===== src/rtl/mult_pkg.sv =====
// Shared constants and types for the parametrised pipelined multiplier.
// Latency: n/a (declarations only).
// Backpressure: n/a (declarations only).
package mult_pkg;

    // Operand width used when the top is instantiated without overrides.
    localparam int W_DEFAULT  = 4;

    // Register stages between operand acceptance and product output.
    localparam int PIPE_DEPTH = 3;

    // Extra accumulator bits above the 2W-bit product, to absorb repeated adds.
    localparam int ACC_GUARD  = 4;

    // Operand interpretation, captured per operation and carried with the data.
    typedef enum logic {
        MODE_UNSIGNED = 1'b0,
        MODE_SIGNED   = 1'b1
    } mode_t;

endpackage


===== src/rtl/mult_pp_gen.sv =====
// Partial-product array for a W x W multiply, split into lower and upper sums.
// Latency: combinational.
// Backpressure: none, pure function of its inputs.
module mult_pp_gen
    import mult_pkg::*;
#(
    parameter int W     = 4,
    parameter int SPLIT = W / 2
) (
    input  logic [W-1:0]   a,
    input  logic [W-1:0]   b,
    input  mode_t          mode,
    output logic [2*W-1:0] lower,
    output logic [2*W-1:0] upper
);

    logic [2*W-1:0] a_ext;
    logic [2*W-1:0] pp;

    // In signed mode the multiplicand is sign-extended to the full product width,
    // so every partial product is already a correct 2W-bit two's-complement term.
    assign a_ext = (mode == MODE_SIGNED) ? {{W{a[W-1]}}, a} : {{W{1'b0}}, a};

    // Shifted partial products; the multiplier MSB carries weight -2^(W-1) when
    // signed, so that row is negated. Rows below SPLIT go to lower, the rest upper.
    always_comb begin
        lower = '0;
        upper = '0;
        pp    = '0;
        for (int i = 0; i < W; i++) begin
            pp = b[i] ? (a_ext << i) : '0;
            if ((mode == MODE_SIGNED) && (i == W - 1)) begin
                pp = -pp;
            end
            if (i < SPLIT) begin
                lower = lower + pp;
            end else begin
                upper = upper + pp;
            end
        end
    end

endmodule


===== src/rtl/mult_pipe_param.sv =====
// W x W unsigned/signed multiplier, 3 register stages, optional accumulator (MULT_PIPE_ACC_EN).
// Latency: product valid 3 clock edges after presentation (the accepting edge counts as the first).
// Backpressure: whole pipe advances only when output is empty or taken; in_ready = !out_valid | out_ready.
module mult_pipe_param
    import mult_pkg::*;
#(
    parameter int W     = W_DEFAULT,
    parameter int SPLIT = W / 2
) (
    input  logic                     clk100MHz,
    input  logic                     rst,
    input  logic                     in_valid,
    output logic                     in_ready,
    input  logic [W-1:0]             a_in,
    input  logic [W-1:0]             b_in,
    input  logic                     signed_mode,
`ifdef MULT_PIPE_ACC_EN
    input  logic                     acc_en,
    input  logic                     acc_clr,
    output logic [2*W+ACC_GUARD-1:0] acc_out,
`endif
    output logic                     out_valid,
    input  logic                     out_ready,
    output logic [2*W-1:0]           product,
    output logic                     busy
);

    logic           adv;
    logic           xfer;
    logic           v0, v1, v2;
    logic [W-1:0]   a0, b0;
    mode_t          m0;
    logic [2*W-1:0] lower, upper;
    logic [2*W-1:0] lower1, upper1;

    // A single advance signal moves all stages in lock-step.
    assign adv       = !v2 || out_ready;
    assign in_ready  = adv;
    assign xfer      = in_valid && adv;
    assign out_valid = v2;
    assign busy      = v0 || v1 || v2;

    mult_pp_gen #(
        .W     (W),
        .SPLIT (SPLIT)
    ) u_pp_gen (
        .a     (a0),
        .b     (b0),
        .mode  (m0),
        .lower (lower),
        .upper (upper)
    );

    // Three-stage pipe; data registers load only with valid data so a bubble
    // never disturbs the last product seen at the output.
    always_ff @(posedge clk100MHz or negedge rst) begin
        if (!rst) begin
            v0      <= 1'b0;
            v1      <= 1'b0;
            v2      <= 1'b0;
            a0      <= '0;
            b0      <= '0;
            m0      <= MODE_UNSIGNED;
            lower1  <= '0;
            upper1  <= '0;
            product <= '0;
        end else if (adv) begin
            v0 <= xfer;
            v1 <= v0;
            v2 <= v1;
            if (xfer) begin
                a0 <= a_in;
                b0 <= b_in;
                m0 <= mode_t'(signed_mode);
            end
            if (v0) begin
                lower1 <= lower;
                upper1 <= upper;
            end
            if (v1) begin
                product <= lower1 + upper1;
            end
        end
    end

`ifdef MULT_PIPE_ACC_EN
    localparam int AW = 2 * W + ACC_GUARD;

    mode_t          m1, m2;
    logic [AW-1:0]  prod_ext;

    // Mode travels with each result so the accumulator knows how to extend it.
    always_ff @(posedge clk100MHz or negedge rst) begin
        if (!rst) begin
            m1 <= MODE_UNSIGNED;
            m2 <= MODE_UNSIGNED;
        end else if (adv) begin
            if (v0) m1 <= m0;
            if (v1) m2 <= m1;
        end
    end

    assign prod_ext = (m2 == MODE_SIGNED) ? {{ACC_GUARD{product[2*W-1]}}, product}
                                          : {{ACC_GUARD{1'b0}}, product};

    // Accumulate each product as it leaves; clear wins over a same-cycle add.
    always_ff @(posedge clk100MHz or negedge rst) begin
        if (!rst) begin
            acc_out <= '0;
        end else if (acc_clr) begin
            acc_out <= '0;
        end else if (v2 && out_ready && acc_en) begin
            acc_out <= acc_out + prod_ext;
        end
    end
`endif

endmodule


===== config.mk =====
export PLATFORM = ihp-sg13g2
export DESIGN_NAME = mult_pipe_param
export DESIGN_NICKNAME = d
export VERILOG_FILES = /design/src/rtl/mult_pkg.sv /design/src/rtl/mult_pp_gen.sv /design/src/rtl/mult_pipe_param.sv
export SDC_FILE = /design/constraint.sdc
export NUM_CORES = 1
export LEC_CHECK = 0
export BUFFER_PORTS_ARGS = -buffer_cell sg13g2_buf_2
export CORE_MARGIN = 22
export CORE_UTILIZATION = 62
export DETAILED_ROUTE_END_ITERATION = 12
export PLACE_DENSITY = 0.82
export SYNTH_ARGS = -nofsm -noshare
export SYNTH_HDL_FRONTEND = slang
export SYNTH_SLANG_ARGS = --single-unit
export TNS_END_PERCENT = 50

===== constraint.sdc =====
create_clock -name clk100MHz -period 1.7 [get_ports clk100MHz]
set_clock_uncertainty 0.05 [all_clocks]
set_input_delay 0.17 -clock clk100MHz [delete_from_list [all_inputs] [get_ports clk100MHz]]
set_output_delay 0.17 -clock clk100MHz [all_outputs]
set_load 0.05 [all_outputs]

==> results of run 1 <==
[path summary, 6_finish.rpt]
path / cells past startpoint / to / startpoint
max: 8 / upper1[6] / out_valid
min: 2 / a0[2] / a_in[2]
max reg2reg: 8 / upper1[6] / out_valid
min reg2reg: 2 / product[3] / product[3]
max in group asynchronous: 2 / m0 / rst
min in group asynchronous: 1 / upper1[6] / rst
[through the flow]
stage	power [mW]	instances	hold slack, ps	util, %
floorplan	2.43	211	212	-
global placement	2.63	247	220	69.3
global route	3.24	264	73.9	72.6
CTS	3.09	264	87.3	72.6
detailed placement	2.68	248	227	69.5
finish	3.07	264	96.4	72.6
[synth_stat cells (all sizes together)]
library cell	instances
a21o	4
a21oi	8
a221oi	3
a22oi	4
and2	3
and3	1
and4	1
buf	16
dfrbpq	33
inv	9
mux2	15
nand2	39
nand2b	4
nand3	5
nand4	3
nor2	6
nor2b	1
nor3	4
nor4	3
o21ai	29
or2	1
or3	1
or4	2
xnor2	13
xor2	3
[area by class of cell]
type | count | area, um^2
Timing Repair Buffer | 53 | 430
Fill cell | 240 | 1460
Clock inverter | 7 | 38.1
Sequential cell | 33 | 1620
Inverter | 9 | 49.0
Clock buffer | 9 | 131
Multi-Input combinational cell | 153 | 1620
[flip-flops by register name (all words and copies together), names as in the netlist]
register and flops:
b0 4, product 8, v1 1, out_valid 1
upper1 6, m0 1, lower1 7, a0 4
v0 1
[worst max-delay path, delay by kind of cell (launching register included)]
| kind | cells | cell delay (ps) |
|---|---|---|
| and+or+nand+nor | 3 | 320 |
| DFF | 1 | 190 |
| AOI/OAI and AO/OA | 1 | 50 |
| buffers and inverters | 4 | 540 |
[kinds of logic after synthesis]
logic type             after synthesis  share of synthesized area (%)
multiplexers                        15                           7.88
buffers and inverters               25                           6.41
AND/OR/NAND/NOR                     74                           18.5
flip-flops                          33                           46.8
AO/OA/AOI/OAI                       48                           13.7
XOR/XNOR                            16                           6.72
[layer usage]
metal,wire (um),global-route usage (%)
Metal2,3040,15.3
Metal3,2370,8.33
Metal5,0,0
Metal4,262,0.170
[power by group through the flow]
stage / clock (mW) / sequential (mW) / combinational [mW]
finish: 0.399 / 1.62 / 1.05
global route: 0.444 / 1.65 / 1.15
CTS: 0.412 / 1.62 / 1.05
detailed placement: 0 / 1.64 / 1.04
global placement: 0 / 1.62 / 1.01
floorplan: 0 / 1.72 / 0.712
[cells in the final DEF, fill, tap and decap left out, types with 4 or more instances in the layout]
| cell | n |
|---|---|
| a21o_1 | 4 |
| a21oi_1 | 8 |
| a22oi_1 | 4 |
| buf_1 | 28 |
| buf_2 | 25 |
| buf_4 | 9 |
| dfrbpq_1 | 33 |
| inv_1 | 16 |
| mux2_1 | 15 |
| nand2_1 | 37 |
| nand2b_1 | 4 |
| nand3_1 | 5 |
| nor2_1 | 6 |
| o21ai_1 | 29 |
| xnor2_1 | 13 |
==> results.yml, run 1 <==
timing:
  setup_violations: 0
  slew-limit-headroom_pct: 90.9
  layout_min_cycle_time_ps: 1280
  setup_slack_ps: 422
  fin_crit_sh_pct: 75.2
  timing.fmax_mhz: 783
  slew_viol_final: 0
  rsz0062_at_grt: "false"
  worstMarginPinSlew_ps: 228
  hold_viol_final: 0
  drv_fanout: 0
  finalSetupTns_ps: 0
clocking:
  holdBufCountCts: 0
  cts_resized: 0
  numCtsBuffers: 9
  clkLatencyLatePin_ps: 220
  cts_sinks: 33
  cts-root-buf: "buf_4"
  clockBufferDepth: 2
  clk_pin_slew_worst_paths_ps: 40
  h-tree-depth: 3
  postCtsSetupBuffers: 0
  cts_tree: "done"
run:
  maxCapViolCount: 0
status:
  status: "finished clean"
floorplanning:
  die_w_um: 119
  core_um2: 5340
  ios: 24
  die_y_um: 119
  die_area_um2: 14100
  tap_cells: 0
  fp-row-count: 19
  start_util_pct: 64.7
power_and_ir_drop:
  switching_power_mw: 0.974
  intPower_mw: 2.09
  pwr-share-comb_pct: 34.1
  p_clk_share_pct: 13.0
  swShare_pct: 31.8
  cellLeakagePower_nw: 114
  p_seq_share_pct: 52.9
  power_density_nw_per_um2: 791
  peakVddDrop_mv: 5.12
route:
  num_vias: 1604
  drt_iter0_markers: 114
  ant_nets: 0
  drt-wirelength-per-cell_um: 21.5
  drc: 0
  firstDrtPassIters: 4
  vias_per_cell: 6.08
  drt-total-wl_mm: 5.67
setup_path:
  crit_path_max_fanout: 8
  slowest_stage: "dfrbpq_1"
  crit_arrival_ps: 1310
  crit_required_ps: 1730
  path_class: "register to register"
  max_stage_delay_ps: 190
  cp_cell_sequence: "nand2b_1 -> buf_1 -> nand2_1 -> buf_2 -> buf_1 -> buf_1 -> nand2_1 -> o21ai_1"
  crit_path_end_kind: "register"
  crit_top_cell: "buf_1"
  startpoint_type: "register"
  r2r_setup_slack_ps: 420
synthesis:
  syn-num-nets: 224
  yosysSeqAreaShare_pct: 46.8
  yosys.area.top_type_share_pct: 46.8
  ys_ff_latch: 33
  netlist_area_um2: 3450
  synth_area_leaders: "dfrbpq_1 (47%), mux2_1 (7.9%), nand2_1 (7.8%)"
  syn_avg_cell_area_um2: 16.4
  yosysUniqueCellTypes: 29
  synthCells: 211
  synth_top_area_cell: "dfrbpq_1"
  yosys_warnings: 1
layout:
  area_growth_pct: 12.3
  layout.nets: 272
  layout-drive-gt1-share_pct: 14.0
  design_area_um2: 3880
  diodes: 0
place:
  gp_congestion: 0.474
  io_buffers: 23
  dp_hpwl_mm: 4.39
  place_area_um2: 3710
  place_ws_ps: 376
grt:
  groute.usage.overall_pct: 5.72
  grt_pass1_wl_mm: 9.04
  grt_max_degree: 9
  grt_remaining_overflow: 0
  grt_pass1_vias: 1494
  antenna_found_initial: 0
worst_hold_path:
  min_path_type: "input pin to register"
No activity file was read; power rests on OpenSTA's default activity.
==> run 2, diff against run 1 <==
- ABC_AREA: unset -> 1
- CORE_UTILIZATION: 62 -> 57
- PLACE_DENSITY: 0.82 -> 0.77
- clock period: 1.7 -> 1.2 ns (I/O delays scaled with it)
==> run 2 against run 1 <==
Global-route usage is 0.36 points lower; synthesized cell count is 2.4% lower; maximum frequency is 7.1% higher; flip-flop and latch count stayed put; sequential power is 44% higher; power is 51% higher; critical endpoint unchanged; highest routed layer unchanged.
==> results.yml, run 2 <==
status:
  status: "finished clean"
power_and_ir_drop:
  intPower_mw: 3.11
  power_density_nw_per_um2: 1220
  cellLeakagePower_nw: 121
  p_clk_share_pct: 12.1
  finalPower_mw: 4.63
  switching_power_mw: 1.52
  pwr-share-comb_pct: 37.5
  p_seq_share_pct: 50.4
  peakVddDrop_mv: 6.78
  swShare_pct: 32.8
route:
  drc: 0
  firstDrtPassIters: 4
  wl_metal2_mm: 3.18
  drt-wirelength-per-cell_um: 20.9
  vias_per_cell: 5.70
  num_vias: 1487
  metal4WireLength_um: 141
  drt-total-wl_mm: 5.46
  ant_nets: 0
  drt_iter0_markers: 73
  wl_metal3_mm: 2.13
setup_path:
  cp.depth: 11
  crit_top_cell: "nand2_2"
  slowest_stage: "dfrbpq_2"
  max_stage_delay_ps: 230
  crit_family: "simple AND/OR/NAND/NOR gates"
  cp_cell_sequence: "nand3_1 -> nand2_2 -> buf_1 -> a21oi_2 -> a21oi_2 -> inv_2 -> nand2_2 -> nand2_2 -> nand2b_2 -> nand3_1 -> nand2_1"
  crit_arrival_ps: 1240
  critPathLaunch: "b0[3]"
  cp_num_buf_inv: 2
  rr_startpoint: "b0[3]"
  crit_path_max_fanout: 7
  crit_required_ps: 1250
  path_class: "register to register"
  r2r_cells: 11
  startpoint_type: "register"
  crit_path_end_kind: "register"
synthesis:
  netlist_area_um2: 3230
  synth_area_leaders: "dfrbpq_1 (50%), nand2_1 (9.0%), nor2_1 (5.6%)"
  ys_top_cells_by_count: "nand2_1 (40), dfrbpq_1 (33), nor2_1 (25), inv_1 (17), nand3_1 (17)"
  ys_ff_latch: 33
  yosysUniqueCellTypes: 19
  synth-compound-area-share_pct: 8.03
  synth_xor_area_share_pct: 8.09
  syn_avg_cell_area_um2: 15.7
  synth_comb_area_leader: "simple AND/OR/NAND/NOR gates"
  synthCells: 206
  yosys.area.top_type_share_pct: 50.0
  synthMuxAreaShare_pct: 5.11
  synth_top_area_cell: "dfrbpq_1"
  yosysSeqAreaShare_pct: 50.0
  yosys.area_share.simple_pct: 24.5
  yosys_warnings: 1
  synth_top_flop_cell: "dfrbpq_1"
  syn-num-nets: 219
  synth_most_common_cell: "nand2_1"
grt:
  groute.usage.overall_pct: 5.36
  grt_remaining_overflow: 0
  grt_max_degree: 9
  grt_pass1_wl_mm: 8.50
  grt_pass1_vias: 1468
  antenna_found_initial: 0
clocking:
  numCtsBuffers: 9
  h-tree-depth: 3
  clockBufferDepth: 2
  clk_pin_slew_worst_paths_ps: 40
  cts-root-buf: "buf_4"
  cts_sinks: 33
  clkLatencyLatePin_ps: 210
  cts_tree: "done"
floorplanning:
  tap_cells: 0
  ios: 24
  start_util_pct: 60.1
  die_y_um: 119
  die_w_um: 119
  core_um2: 5380
  die_area_um2: 14200
  fp-row-count: 19
layout:
  layout.nets: 269
  seqCellArea_um2: 1630
  regMostFlops: "product"
  design_area_um2: 3780
  final_common_cell: "nand2_1"
  diodes: 0
  final_cell_mix: "nand2_1 (36), nor2_1 (25), dfrbpq_1 (25), buf_2 (23), inv_1 (22)"
  largest_reg_flops: 8
  instances_no_fill: 261
  multiInputGateArea_um2: 1490
  largestRegisters: "product x8, lower1 x7, upper1 x6"
  area_growth_pct: 17.1
  n_fill_cell: 260
  layout-drive-gt1-share_pct: 23.8
place:
  place_inst: 239
  io_buffers: 23
  gp_congestion: 0.485
  place_area_um2: 3540
  dp_hpwl_mm: 4.12
timing:
  drv_fanout: 0
  fin_crit_sh_pct: 99.4
  slew_viol_final: 0
  layout_min_cycle_time_ps: 1190
  worstMarginPinSlew_ps: 269
  hold_viol_final: 0
  slew-limit-headroom_pct: 89.3
  rsz0062_at_grt: "true"
  setup_violations: 0
  timing.fmax_mhz: 838
  finalSetupTns_ps: 0
worst_hold_path:
  min_path_type: "input pin to register"
  min_from: "signed_mode"
  worstHoldPathCells: 3
run:
  maxCapViolCount: 0
run 2: kinds of logic (layout without fill, tap and decap cells):
group | after synthesis | in the layout
DFF | 33 | 33
AOI/OAI and AO/OA | 27 | 27
xor gates and xnor gates | 18 | 18
muxes | 9 | 9
buffers and inverters | 21 | 76
and+or+nand+nor | 98 | 98
run 2: through the flow:
stage,worst slack [ps],util (%),hold slack [ps]
2_1_floorplan,49.1,-,167
3_3_place_gp,94.2,65.9,234
3_5_place_dp,-10.3,65.9,236
4_1_cts,5.93,69.0,24.4
5_1_grt,-56.1,70.3,19.3
6_report,7.05,70.3,31.7
run 2: layout make-up:
type / instances / share of cell area, %
multi-input combinational: 152 / 39.5
sequential: 33 / 43.1
clock inverter: 7 / 1.01
clock buffer: 9 / 3.45
timing repair buffer: 43 / 10.4
inverter: 17 / 2.54
run 2: worst reg2reg max path, stage by stage (launching register included):
cell	delay [ps]
dfrbpq_2	230
nand3_1	150
nand2_2	80
buf_1	90
a21oi_2	70
a21oi_2	90
inv_2	50
nand2_2	50
nand2_2	70
nand2b_2	30
nand3_1	80
nand2_1	50
run 2: power groups by stage:
stage | Sequential [mW] | Clock (mW) | Combinational, mW
6_report | 2.33 | 0.559 | 1.74
5_1_grt | 2.37 | 0.620 | 1.90
4_1_cts | 2.32 | 0.573 | 1.69
3_5_place_dp | 2.33 | 0 | 1.67
3_3_place_gp | 2.31 | 0 | 1.60
2_1_floorplan | 2.51 | 0 | 1.05
run 2: repair_timing:
item | CTS | global route
resized for setup | 1 | 11
pin swaps | 1 | 8
setup buffers | 0 | 6
hold buffers | 0 | 0
endpoints found under the setup margin | 1 | 5
run 2: per-layer routing:
| metal | part of all wire [%] | vias up | GRT usage (%) |
|---|---|---|---|
| Metal5 | 0 | - | 0 |
| Metal3 | 39 | 28 | 7.94 |
| Metal2 | 58 | 664 | 14.3 |
| Metal4 | 2.6 | 0 | 0 |
| Metal1 | - | 795 | - |
run 2: worst paths after layout:
check / to / slack, ps
worst min register to register: product[7] / 250
max in group asynchronous: a0[1] / 710
worst max register to register: upper1[6] / 7
min in group asynchronous: product[7] / 90
worst max-delay path: upper1[6] / 7
worst min-delay path: m0 / 30
==> run 3, diff against run 2 <==
- CTS_CLUSTER_SIZE: unset -> 5
- clock period: 1.2 -> 1.15 ns (I/O delays scaled with it)
==> run 3 against run 2 <==
Worst hold slack lost 3.5 ps; cell count is the same; maximum frequency grew 5.0%; flip-flop and latch count is the same; sequential power grew 4%; via count shrank 1.8%; first-iteration DRC count shrank 6.8%; utilization shrank 0.10 points.
==> results.yml, run 3 (same netlist as run 2, synthesis figures left out) <==
setup_path:
  crit_arrival_ps: 1190
  crit_required_ps: 1200
  max_stage_delay_ps: 230
  crit_top_cell: "nand2_2"
  crit_path_end_kind: "register"
  path_class: "register to register"
  startpoint_type: "register"
  crit_path_max_fanout: 7
  slowest_stage: "dfrbpq_2"
  cp_cell_sequence: "nand3_1 -> nand2_2 -> nand3_1 -> a21oi_2 -> inv_2 -> nand2_2 -> nand2_2 -> nand2_2 -> nand3_1 -> nand2_1"
timing:
  rsz0062_at_grt: "true"
  layout_min_cycle_time_ps: 1140
  slew-limit-headroom_pct: 90.1
  timing.fmax_mhz: 880
  slew_viol_final: 0
  fin_hold_ws_ps: 28.3
  finalSetupTns_ps: 0
  worstMarginPinSlew_ps: 248
  hold_viol_final: 0
  fin_crit_sh_pct: 98.8
  drv_fanout: 0
  setup_violations: 0
layout:
  regMostFlops: "product"
  largestRegisters: "product x8, lower1 x7, upper1 x6"
  post-route-util_pct: 70.2
  largest_reg_flops: 8
  layout-drive-gt1-share_pct: 24.9
  final_cell_mix: "nand2_1 (36), buf_2 (25), nor2_1 (24), dfrbpq_1 (24), inv_1 (22)"
  n_fill_cell: 268
  layout.nets: 269
  diodes: 0
  design_area_um2: 3780
  final_common_cell: "nand2_1"
  multiInputGateArea_um2: 1500
  seqCellArea_um2: 1630
  area_growth_pct: 16.9
power_and_ir_drop:
  p_clk_share_pct: 12.2
  finalPower_mw: 4.77
  p_seq_share_pct: 50.9
  peakVddDrop_mv: 7.51
  power_density_nw_per_um2: 1260
  swShare_pct: 32.4
  cellLeakagePower_nw: 122
  intPower_mw: 3.23
  switching_power_mw: 1.54
  pwr-share-comb_pct: 36.9
worst_hold_path:
  min_path_type: "input pin to register"
route:
  drt-total-wl_mm: 5.14
  num_vias: 1460
  firstDrtPassIters: 4
  drc: 0
  ant_nets: 0
  drt-wirelength-per-cell_um: 19.7
  drt_iter0_markers: 68
  vias_per_cell: 5.59
floorplanning:
  core_um2: 5380
  ios: 24
  tap_cells: 0
  die_w_um: 119
  start_util_pct: 60.1
  die_area_um2: 14200
  die_y_um: 119
  fp-row-count: 19
grt:
  grt_remaining_overflow: 0
  grt_pass1_vias: 1467
  grt_pass1_wl_mm: 8.45
  antenna_found_initial: 0
  groute.usage.overall_pct: 5.39
  grt_max_degree: 9
place:
  place_area_um2: 3550
  dp_hpwl_mm: 4.02
  gp_congestion: 0.485
  io_buffers: 23
clocking:
  cts_sinks: 33
  clkLatencyLatePin_ps: 220
  h-tree-depth: 3
  cts_tree: "done"
  numCtsBuffers: 9
  holdBufCountCts: 0
  clockBufferDepth: 2
  cts-root-buf: "buf_4"
  clk_pin_slew_worst_paths_ps: 40
status:
  status: "finished clean"
run:
  maxCapViolCount: 0
==> run 3: changes by cell type in the layout (fill, tap and decap cells not counted) <==
cell	delta
buf_2	+2
a21oi_1	-1
a21oi_2	+1
buf_4	-1
buf_8	-1
dfrbpq_1	-1
dfrbpq_2	+1
inv_2	-1
inv_4	+1
nor2_1	-1
nor2_2	+1
==> run 3: final cells by class <==
class                           instances  area share, %
Multi-Input combinational cell        152           39.8
Inverter                               17           2.64
Clock inverter                          7           1.01
Clock buffer                            9           3.46
Sequential cell                        33           43.2
Timing Repair Buffer                   43           9.89
==> run 3: stage by stage <==
| step | setup WS [ps] | std cells |
|---|---|---|
| after floorplan | 20.4 | 206 |
| after global placement | 48.8 | 242 |
| after detailed placement | -24.9 | 242 |
| after CTS | 5.86 | 258 |
| after global routing | -60.5 | 261 |
| final | 13.5 | 261 |
==> run 3: worst max-delay path: cells and delay by family (launching register included) <==
family / cells / cell delay, ps
AOI/OAI and AO/OA: 1 / 110
buffers and inverters: 1 / 50
DFF: 1 / 230
and+or+nand+nor: 8 / 590
==> run 3: final timing paths <==
path,start,to,slack (ps),depth (start not counted)
worst min-delay path,signed_mode,m0,30,3
worst max register to register,b0[3],upper1[7],10,10
min in group asynchronous,rst,b0[0],100,1
worst max-delay path,b0[3],upper1[7],10,10
max in group asynchronous,rst,a0[3],670,2
worst min register to register,lower1[0],product[0],250,2
==> run 3: metal layers <==
| metal | GRT usage, % | wire length, um |
|---|---|---|
| Metal2 | 13.8 | 2860 |
| Metal3 | 8.45 | 2150 |
| Metal4 | 0 | 123 |
| Metal5 | 0 | 0 |
==> run 3: what timing repair did <==
item | CTS | global route
endpoints found under the setup margin | 2 | 11
pin swaps | 0 | 8
resized for setup | 1 | 15
setup buffers | 0 | 3
==> run 3: power groups by stage <==
stage	registers, mW	clock network, mW	logic [mW]
after detailed placement	2.43	0	1.72
final	2.43	0.582	1.76
after CTS	2.41	0.606	1.72
after global placement	2.41	0	1.67
after global routing	2.47	0.658	1.95
after floorplan	2.62	0	1.10
